--- src/rtl/cpu_io_top.sv ---
// I/O shell of the ray-tracing CPU: word-serial loader with checksum, byte-serial responder.
// Define CPU_IO_ECHO_EN to echo the buffered payload before the checksum bytes.
module cpu_io_top #(
  parameter int DEPTH  = 16,
  parameter int TX_GAP = 4
) (
  input  logic        clk,
  input  logic        reset,
  input  logic [31:0] recvdata,
  input  logic        recv_valid,
  output logic [7:0]  ansdata2,
  output logic        valid2,
  output logic        readflag
);

  localparam int NW = $clog2(DEPTH + 1);
  localparam int CW = $clog2(4 * DEPTH + 5);
  localparam int GW = (TX_GAP > 1) ? $clog2(TX_GAP) : 1;

  typedef enum logic [1:0] {
    S_HDR  = 2'd0,
    S_DATA = 2'd1,
    S_TX   = 2'd2
  } state_t;

  state_t          state_r, state_s;
  logic [NW-1:0]   n_r, n_s, idx_r, idx_s, hdr_n_s;
  logic [31:0]     checksum_r, checksum_s, sum_s;
  logic [CW-1:0]   tx_cnt_r, tx_cnt_s, tot_s;
  logic [GW-1:0]   gap_r, gap_s;
  logic            readflag_r, readflag_s, valid2_r, valid2_s;
  logic [7:0]      ansdata2_r, ansdata2_s, first_byte_s, tx_byte_s;
  logic            accept_s, last_word_s;

  function automatic logic [7:0] byte_sel(input logic [31:0] word, input logic [1:0] lane);
    byte_sel = word[8*lane +: 8];
  endfunction

  assign accept_s    = readflag_r & recv_valid;
  assign sum_s       = checksum_r + recvdata;
  assign last_word_s = (idx_r == (n_r - NW'(1'b1)));
  assign hdr_n_s     = ({24'h000000, recvdata[7:0]} > 32'(DEPTH)) ? NW'(DEPTH) : NW'(recvdata[7:0]);

`ifdef CPU_IO_ECHO_EN
  localparam int AW = (DEPTH > 1) ? $clog2(DEPTH) : 1;
  logic [31:0] mem_r [DEPTH];
  logic        wr_en_s;

  assign wr_en_s = (state_r == S_DATA) && accept_s;

  // Payload store; contents survive reset
  always_ff @(posedge clk) begin
    if (wr_en_s) mem_r[idx_r[AW-1:0]] <= recvdata;
  end

  // Word 0 may be arriving on the same edge that starts transmission (N=1)
  assign tot_s        = CW'({n_r, 2'b00}) + CW'(32'd4);
  assign first_byte_s = (idx_r == {NW{1'b0}}) ? recvdata[7:0] : mem_r[0][7:0];
  assign tx_byte_s    = (tx_cnt_r < CW'({n_r, 2'b00})) ?
                        byte_sel(mem_r[tx_cnt_r[AW+1:2]], tx_cnt_r[1:0]) :
                        byte_sel(checksum_r, tx_cnt_r[1:0]);
`else
  assign tot_s        = CW'(32'd4);
  assign first_byte_s = sum_s[7:0];
  assign tx_byte_s    = byte_sel(checksum_r, tx_cnt_r[1:0]);
`endif

  // Next-state and output decode
  always_comb begin
    state_s    = state_r;
    n_s        = n_r;
    idx_s      = idx_r;
    checksum_s = checksum_r;
    tx_cnt_s   = tx_cnt_r;
    gap_s      = gap_r;
    readflag_s = 1'b0;
    valid2_s   = 1'b0;
    ansdata2_s = ansdata2_r;
    case (state_r)
      S_HDR: begin
        if (accept_s) begin
          n_s        = hdr_n_s;
          idx_s      = {NW{1'b0}};
          checksum_s = 32'h0000_0000;
          if (hdr_n_s == {NW{1'b0}}) begin
            state_s    = S_TX;
            valid2_s   = 1'b1;
            ansdata2_s = 8'h00;
            tx_cnt_s   = CW'(1'b1);
            gap_s      = {GW{1'b0}};
          end else begin
            state_s = S_DATA;
          end
        end else begin
          readflag_s = 1'b1;
        end
      end
      S_DATA: begin
        if (accept_s) begin
          checksum_s = sum_s;
          idx_s      = idx_r + NW'(1'b1);
          if (last_word_s) begin
            state_s    = S_TX;
            valid2_s   = 1'b1;
            ansdata2_s = first_byte_s;
            tx_cnt_s   = CW'(1'b1);
            gap_s      = {GW{1'b0}};
          end else begin
            state_s = S_DATA;
          end
        end else begin
          readflag_s = 1'b1;
        end
      end
      S_TX: begin
        // Same gap terminates both byte spacing and the trailing idle period
        if (gap_r == GW'(TX_GAP - 1)) begin
          gap_s = {GW{1'b0}};
          if (tx_cnt_r < tot_s) begin
            valid2_s   = 1'b1;
            ansdata2_s = tx_byte_s;
            tx_cnt_s   = tx_cnt_r + CW'(1'b1);
          end else begin
            state_s    = S_HDR;
            readflag_s = 1'b1;
          end
        end else begin
          gap_s = gap_r + GW'(1'b1);
        end
      end
      default: begin
        state_s = S_HDR;
      end
    endcase
  end

  // State and output registers
  always_ff @(posedge clk or negedge reset) begin
    if (!reset) begin
      state_r    <= S_HDR;
      n_r        <= {NW{1'b0}};
      idx_r      <= {NW{1'b0}};
      checksum_r <= 32'h0000_0000;
      tx_cnt_r   <= {CW{1'b0}};
      gap_r      <= {GW{1'b0}};
      readflag_r <= 1'b0;
      valid2_r   <= 1'b0;
      ansdata2_r <= 8'h00;
    end else begin
      state_r    <= state_s;
      n_r        <= n_s;
      idx_r      <= idx_s;
      checksum_r <= checksum_s;
      tx_cnt_r   <= tx_cnt_s;
      gap_r      <= gap_s;
      readflag_r <= readflag_s;
      valid2_r   <= valid2_s;
      ansdata2_r <= ansdata2_s;
    end
  end

  assign readflag = readflag_r;
  assign valid2   = valid2_r;
  assign ansdata2 = ansdata2_r;

endmodule

--- config.mk ---
export PLATFORM = asap7
export DESIGN_NAME = cpu_io_top
export DESIGN_NICKNAME = d
export VERILOG_FILES = /design/src/rtl/cpu_io_top.sv
export SDC_FILE = /design/constraint.sdc
export NUM_CORES = 1
export LEC_CHECK = 0
export BUFFER_PORTS_ARGS = -buffer_cell BUFx4_ASAP7_75t_R
export CAP_MARGIN = 40
export CORE_ASPECT_RATIO = 1.2
export CORE_MARGIN = 1.5
export CORE_UTILIZATION = 50
export CORNER = BC
export CTS_CLUSTER_DIAMETER = 10
export CTS_CLUSTER_SIZE = 28
export DETAILED_ROUTE_END_ITERATION = 16
export GPL_TIMING_DRIVEN = 0
export MAX_ROUTING_LAYER = M5
export PLACE_DENSITY = 0.77
export RECOVER_POWER = 25
export SLEW_MARGIN = 0
export SYNTH_ARGS = -nofsm -noshare
export SYNTH_HDL_FRONTEND = slang
export SYNTH_SLANG_ARGS = --single-unit
--- constraint.sdc ---
# times in ps, capacitances in fF
create_clock -name clk -period 400 [get_ports clk]
set_input_delay 60 -clock clk [delete_from_list [all_inputs] [get_ports clk]]
set_output_delay 60 -clock clk [all_outputs]
set_load 0.5 [all_outputs]
==> flow_summary.ini, run 1 <==
[status]
status = complete, no violations

[clock_tree]
cts_max_path_buffers = 2
post-cts-setup-buffers = 0
cts_hold_buf = 0
cts_buffers = 9
cts.sinks = 63
clk_latency_ps = 48
root_buffer = BUFx4
cts_tree = built
post_cts_resized = 0
h-tree-depth = 3
path_clk_slew_ps = 19

[drt]
drt-m2-wl_um = 742
m3WireLength_um = 1100
dr.first_iter.drc_count = 233
drc = 0
finalWirelength_um = 2090
first_pass_iters = 4
wl_m4_um = 176
ant_nets = 0
routed_via_density = 7.90
vias = 7093
wire_per_inst_um = 2.33

[critical_path]
arrival_ps = 356
crit_required_ps = 435
reg2regPathDepth = 12
r2r_start = checksum_r[0]
start_kind = flop
r2r_slack_ps = 79
r2r-end = checksum_r[22]
cp_max_fo = 4
path_class = reg2reg
end_kind = flop

[floorplanning]
fp.dieW_um = 15.0
pin_count = 45
die_height_um = 17.4
num_rows = 52
start_util_pct = 51.5
core-area_sq_um = 168
dieArea_sq_um = 261

[logic_synthesis]
ys.flop_type = DFFASRHQNx1
synth_comb_area_leader = compound AO/OA/AOI/OAI gates
synth_cell_types = 44
netlist.area_leader.share_pct = 27.7
yosys.area.top_type = DFFASRHQNx1
ys_ff_latch = 63
synthXorXnorAreaFrac_pct = 11.2
async_flop_share_pct = 100
synthTopCellsByArea = DFFASRHQNx1 (28%), XNOR2x2 (9.3%), AO21x1 (7.2%), AND2x2 (5.7%), OA211x2 (4.5%)
yosysWarnings = 1
synthCells = 675
synth_common_cells = AO21x1 (71), INVx1 (64), DFFASRHQNx1 (63)
avgSynthCellArea_sq_um = 0.128
yosysMostFrequentCell = AO21x1
synthSimpleGateAreaFrac_pct = 22.6
synth.cell_area_sq_um = 86.2
seq_area_frac_synth_pct = 27.7
yosys.area_share.adder_pct = 1.45
synth-compound-area-share_pct = 31.5

[placement]
place_ws_ps = 68.4
hpwl_um = 1640
routabilityCongestion = 0.664
placement.io_buffers = 41

[power_and_ir_drop]
peakVddDrop_uv = 3960
p_leak_uw = 0.0574
power.total_uw = 2100
pwr_density_cell_nw_per_um2 = 21500

[run]
max_cap_violations = 0

[sta]
worst_slew_pin_slew_ps = 265
finalSetupViolations = 0
max_freq_mhz = 3120
slew_headroom_pct = 17.3
finalHoldViolations = 0
worst_slack_ps = 79.1
finClkSkew_ps = 3.58
fin_crit_ps = 321
slew_violations = 0
finalCritPeriodShare_pct = 80.2
fin_tns_setup_ps = 0
rsz0062_at_grt = false
whs_ps = 31.4

[min_path]
hp-class = in2async

[finish]
area_delta_synth_final_pct = 13.6
fin_nets = 825
antenna-diode-count = 0
nFillCells = 883
drive_above_1_share_pct = 39.5
final_core_util_pct = 58.5

[global_route]
track_usage_pct = 12.5
grt_pass1_vias = 6398
grt_first_pass_wirelength_um = 3220
grt_max_degree = 64
grt-ovfl-total = 0
## worst max-delay path, cell delays in order (launching register included)
cell and delay, ps:
DFFASRHQNx1 50, INVx1 17, AND2x2 21, FAx1 22
INVx1 13, OA211x2 34, OA31x2 21, OA21x2 18
OR3x1 27, AO221x1 27, XOR2x2 27, AND3x1 18
AO21x1 12
## kinds of logic after synthesis
kind of cell | Yosys count
AOI/OAI and AO/OA | 239
and+or+nand+nor | 212
buffers and inverters | 91
DFF | 63
xor gates and xnor gates | 60
adders and majority gates | 9
other | 1
## where the power goes
part / internal [uW] / switching (uW) / total (uW)
Clock: 95.2 / 99.3 / 194
Sequential: 368 / 115 / 484
Combinational: 731 / 695 / 1430
Total: 1190 / 909 / 2100
## layout make-up
cell class / count / area, sq um / area share, %
Clock buffer: 11 / 1.39 / 1.41
Inverter: 65 / 2.86 / 2.92
Multi-Input combinational cell: 520 / 57.5 / 58.7
Timing Repair Buffer: 41 / 4.16 / 4.24
Clock inverter: 5 / 0.437 / 0.446
Sequential cell: 63 / 23.9 / 24.4
Buffer: 26 / 1.98 / 2.02
Tap cell: 104 / 3.03 / 3.10
Tie cell: 63 / 2.76 / 2.81
## worst max path at each step
stage / start / endpoint / slack [ps]
floorplan: checksum_r[0] / checksum_r[22] / 104
global placement: recvdata[0] / checksum_r[22] / 69
detailed placement: recvdata[0] / checksum_r[22] / 68
CTS: checksum_r[0] / checksum_r[22] / 82
global route: checksum_r[0] / checksum_r[22] / 74
finish: checksum_r[0] / checksum_r[22] / 79
## flip-flops by register name, indices dropped and copies added (netlist names)
name        count
ansdata2        8
gap_r           2
state_r         2
tx_cnt_r        7
valid2          1
checksum_r     32
n_r             5
idx_r           5
readflag        1
## cell usage in the layout, fill, tap and decap left out, drive strengths merged, types with 17 or more instances in the layout
master,netlist,final
NAND2,28,28
AND2,56,56
DFFASRHQN,63,63
NOR2,19,19
BUF,26,78
OAI21,32,32
AO21,73,73
AO221,17,17
XNOR2,51,51
OA211,33,33
OR2,26,26
OR3,18,18
INV,65,70
AND3,39,39
AO22,17,17
TIEHI,1,63
OA21,34,34
## per-stage QoR
stage,area [sq um],instances
after floorplan,89.0,737
after global placement,96.2,882
after detailed placement,96.2,882
after CTS,98.0,898
after global routing,98.0,898
final,98.0,898
## metal layers
metal | track usage, % | part of all wire (%)
M2 | 20.7 | 36
M3 | 21.3 | 53
M4 | 1.61 | 8.4
M5 | 2.80 | 3.2
M6 | - | 0
M7 | - | 0
Note: power is estimated with default switching activity, not from simulation.
==> run 2, diff against run 1 <==
Settings changed: ABC_AREA set to 1, PLACE_DENSITY 0.77 to 0.79.
Clock period 400 ps to 285 ps, I/O delays scaled along.
==> run 2 against run 1 <==
Effect of this change:
- global-route usage fell by 0.87 points
- highest routed layer unchanged
- fmax up 22%
- largest cell class unchanged
- setup slack worse by 57 ps
- flip-flop and latch count unchanged
- critical path type unchanged
==> flow_summary.ini, run 2 <==
[status]
status = complete, no violations

[sta]
worst_slew_pin_slew_ps = 259
slew_headroom_pct = 19.1
finalSetupViolations = 0
fin_crit_ps = 263
finalCritPeriodShare_pct = 92.2
max_freq_mhz = 3810
finalHoldViolations = 0
finClkSkew_ps = 3.80
slew_violations = 0
fin_tns_setup_ps = 0
rsz0062_at_grt = false

[critical_path]
cp_slowest_cell = DFFASRHQNx1
crit_required_ps = 320
crit_top_cell = OAI21x1
reg2regPathDepth = 9
cp_num_buf_inv = 1
start_kind = flop
end_kind = flop
cpPeakStageDelay_ps = 52
crit_chain = NOR2x1, FAx1, INVx1, AOI21x1, NOR3x1, OAI21x1, NAND2x1, AND2x2, OAI21x1
path_class = reg2reg
cp_max_fo = 4
arrival_ps = 298
path_depth = 9
path_delay_family = simple AND/OR/NAND/NOR gates

[clock_tree]
post-cts-setup-buffers = 0
cts_max_path_buffers = 2
cts_tree = built
post_cts_resized = 0
path_clk_slew_ps = 19
cts_buffers = 9
cts.sinks = 63
cts_hold_buf = 0
clk_latency_ps = 49
h-tree-depth = 3
root_buffer = BUFx4

[placement]
routabilityCongestion = 0.647
placement.io_buffers = 43
place_inst = 1033
hpwl_um = 1720

[floorplanning]
num_rows = 55
start_util_pct = 51.5
core-area_sq_um = 188
fp.dieW_um = 15.7
die_height_um = 18.2
pin_count = 45
dieArea_sq_um = 286

[drt]
dr.first_iter.drc_count = 105
vias = 7031
first_pass_iters = 4
routed_via_density = 6.70
drc = 0
wire_per_inst_um = 1.95
ant_nets = 0
finalWirelength_um = 2050

[global_route]
track_usage_pct = 11.7
grt-ovfl-total = 0
grt_max_degree = 64
grt_pass1_vias = 6548
grt_first_pass_wirelength_um = 3240

[power_and_ir_drop]
p_leak_uw = 0.0600
peakVddDrop_uv = 6020
pwr_density_cell_nw_per_um2 = 24900

[finish]
fin_nets = 970
nFillCells = 1065
final_common_cell = INVx1
largest_reg_flops = 32
top_register = checksum_r
antenna-diode-count = 0
fin_cells = 1049
area_delta_synth_final_pct = 12.7
drive_above_1_share_pct = 20.8
layout_common_cells = INVx1 (124), NOR2x1 (115), NAND2x1 (113)

[logic_synthesis]
yosys.area.top_type = DFFASRHQNx1
yosysMostFrequentCell = INVx1
synth_common_cells = INVx1 (124), NOR2x1 (115), NAND2x1 (113)
yosysWarnings = 1
synth_cell_types = 35
synthTopCellsByArea = DFFASRHQNx1 (25%), NOR2x1 (10%), OAI21x1 (10%), NAND2x1 (10%), AOI21x1 (9.7%)
seq_area_frac_synth_pct = 24.7
netlist.area_leader.share_pct = 24.7
ys_ff_latch = 63
avgSynthCellArea_sq_um = 0.118
synth.cell_area_sq_um = 96.6
synthCells = 818
ys.flop_type = DFFASRHQNx1
async_flop_share_pct = 100

[min_path]
min_path_cells = 2
hp-class = in2reg

[run]
max_cap_violations = 0
-- run 2: metal layers --
layer	vias up	share of wire (%)	GRT usage [%]	wire (um)
M2	3895	37	19.4	751
M3	308	54	20.4	1120
M6	0	0	-	0
M5	0	2.1	1.68	42
M1	2790	-	-	-
M7	-	0	-	0
M4	38	6.7	1.43	138
-- run 2: final timing paths --
path / from / to / slack [ps]
worst max register to register: checksum_r[0] / checksum_r[28] / 22
min in group asynchronous: reset / checksum_r[25] / 22
worst min-delay path: recvdata[2] / n_r[2] / 12
worst max-delay path: checksum_r[0] / checksum_r[28] / 22
max in group asynchronous: reset / checksum_r[10] / 193
worst min register to register: tx_cnt_r[6] / tx_cnt_r[6] / 40
-- run 2: cell type report --
type                       instances  area, sq um  area share [%]
multi-input combinational        612         65.5            60.2
inverter                         126         5.54            5.09
clock buffer                      13         1.69            1.55
clock inverter                     3        0.262           0.241
timing repair buffer              43         4.36            4.01
sequential                        63         23.9            21.9
buffer                            16         1.59            1.46
tie                               63         2.76            2.53
tap                              110         3.21            2.95
-- run 2: stage by stage --
step | util [%] | hold slack (ps) | worst slack (ps) | area [sq um] | power, uW
floorplan | - | 25.8 | 54.1 | 99.3 | 2170
global route | 58.0 | 8.98 | 11.7 | 109 | 2810
global placement | 57.0 | 39.7 | 9.96 | 107 | 2400
CTS | 58.0 | 11.0 | 24.4 | 109 | 2710
finish | 58.0 | 11.7 | 22.3 | 109 | 2710
detailed placement | 57.0 | 39.7 | 8.24 | 107 | 2420
-- run 2: cells by family (layout without fill, tap and decap cells) --
family / count (synthesis) / count (layout) / synth area share [%]
and+or+nand+nor: 308 / 308 / 30.4
xor gates and xnor gates: 44 / 44 / 7.34
DFF: 63 / 63 / 24.7
AOI/OAI and AO/OA: 259 / 259 / 29.9
buffers and inverters: 142 / 201 / 7.38
adders and majority gates: 1 / 1 / 0.211
other: 1 / 63 / 0.0453
-- run 2: power by group --
part,internal (uW),total (uW),switching (uW)
sequential,448,589,141
clock,157,295,138
combinational,686,1820,1140
==> run 3, diff against run 2 <==
Settings changed: HOLD_SLACK_MARGIN set to 12.0.
==> run 3 against run 2 <==
Effect of this change:
- sequential power barely moved
- non-clock buffer count rose by 3
- setup slack got worse by 0.37 ps
- first-iteration DRC count did not move
- core utilization rose by 0.12 points
- final area rose by 0.20%
- wire length barely moved
- largest power group unchanged
- clock-buffer cell count did not move
- global-route usage did not move
- via count fell by 0.36%
- clock power barely moved
- highest routed layer unchanged
==> flow_summary.ini, run 3 (same netlist as run 2, synthesis figures left out) <==
[sta]
finClkSkew_ps = 4.02
slew_headroom_pct = 20.9
whs_ps = 16.0
slew_violations = 0
finalHoldViolations = 0
rsz0062_at_grt = false
fin_crit_ps = 263
max_freq_mhz = 3800
finalCritPeriodShare_pct = 92.3
worst_slew_pin_slew_ps = 253
fin_tns_setup_ps = 0
finalSetupViolations = 0

[drt]
ant_nets = 0
wire_per_inst_um = 1.95
drc = 0
first_pass_iters = 4
dr.first_iter.drc_count = 105
routed_via_density = 6.66
finalWirelength_um = 2050
vias = 7006

[power_and_ir_drop]
pwr_density_cell_nw_per_um2 = 24800
peakVddDrop_uv = 6030
p_leak_uw = 0.0601

[critical_path]
cp-endpoint = checksum_r[28]
start_kind = flop
path_depth = 9
r2r_start = checksum_r[0]
cp_slowest_cell = DFFASRHQNx1
r2r_slack_ps = 22
reg2regPathDepth = 9
cp_max_fo = 4
r2r-end = checksum_r[28]
arrival_ps = 299
crit_start = checksum_r[0]
end_kind = flop
path_class = reg2reg
crit_top_cell = OAI21x1
cpPeakStageDelay_ps = 52
crit_chain = NOR2x1, FAx1, INVx1, AOI21x1, NOR3x1, OAI21x1, NAND2x1, AND2x2, OAI21x1
path_delay_family = simple AND/OR/NAND/NOR gates
crit_required_ps = 320
cp_num_buf_inv = 1

[floorplanning]
num_rows = 55
pin_count = 45
core-area_sq_um = 188
fp.dieW_um = 15.7
die_height_um = 18.2
dieArea_sq_um = 286
start_util_pct = 51.5

[finish]
final_common_cell = INVx1
fin_nets = 973
antenna-diode-count = 0
layout_common_cells = INVx1 (124), NOR2x1 (115), NAND2x1 (113)
area_delta_synth_final_pct = 12.9
drive_above_1_share_pct = 21.0
largest_reg_flops = 32
top_register = checksum_r

[clock_tree]
cts_hold_buf = 1
cts_buffers = 9
cts_tree = built
path_clk_slew_ps = 19
cts_max_path_buffers = 2
root_buffer = BUFx4
post_cts_resized = 0
post-cts-setup-buffers = 0
h-tree-depth = 3
cts.sinks = 63
clk_latency_ps = 49

[min_path]
min_path_cells = 2
hp-class = in2reg

[global_route]
grt-ovfl-total = 0
track_usage_pct = 11.7
grt_max_degree = 64
grt_pass1_vias = 6548
grt_first_pass_wirelength_um = 3240

[placement]
placement.io_buffers = 43
routabilityCongestion = 0.647
hpwl_um = 1720

[status]
status = complete, no violations

[run]
max_cap_violations = 0
==> run 3: cell count changes in the layout (fill, tap and decap cells not counted), sizes merged <==
cell / delta
BUF: +3
==> run 3: report_power, final <==
group	internal (uW)	total (uW)	switching, uW
registers	448	589	140
logic	686	1830	1140
clock network	157	294	138
==> run 3: worst min-delay path by stage <==
| stage | startpoint | endpoint | slack (ps) |
|---|---|---|---|
| after detailed placement | tx_cnt_r[3] | tx_cnt_r[3] | 40 |
| after floorplan | reset | ansdata2[0] | 26 |
| after global routing | recvdata[3] | n_r[3] | 13 |
| after global placement | tx_cnt_r[6] | tx_cnt_r[6] | 40 |
| final | recvdata[3] | n_r[3] | 16 |
| after CTS | reset | checksum_r[25] | 13 |
==> run 3: stage by stage <==
stage	instance area, sq um	setup WS, ps	total power [uW]	utilization [%]	instances
3_5_place_dp	107	8.24	2420	57.0	1033
3_3_place_gp	107	9.96	2400	57.0	1033
2_1_floorplan	99.3	54.1	2170	-	880
6_report	109	21.9	2710	58.1	1052
4_1_cts	109	24.4	2710	58.0	1050
5_1_grt	109	11.7	2810	58.1	1052
==> run 3: routing by layer <==
metal,track usage (%),up-vias,wire (um)
M1,-,2796,-
M2,19.4,3861,753
M3,20.4,310,1120
M4,1.43,39,135
M5,1.68,0,44
M6,-,0,0
M7,-,-,0
==> run 3: final cells by class <==
type	instances	area, sq um
clock buffers	13	1.69
fillers	1062	78.6
well taps	110	3.21
repair buffers	46	4.58
plain buffers	16	1.59
clock inverters	3	0.262
tie cells	63	2.76
inverters	126	5.54
multi-input cells	612	65.5
flip-flops and latches	63	23.9
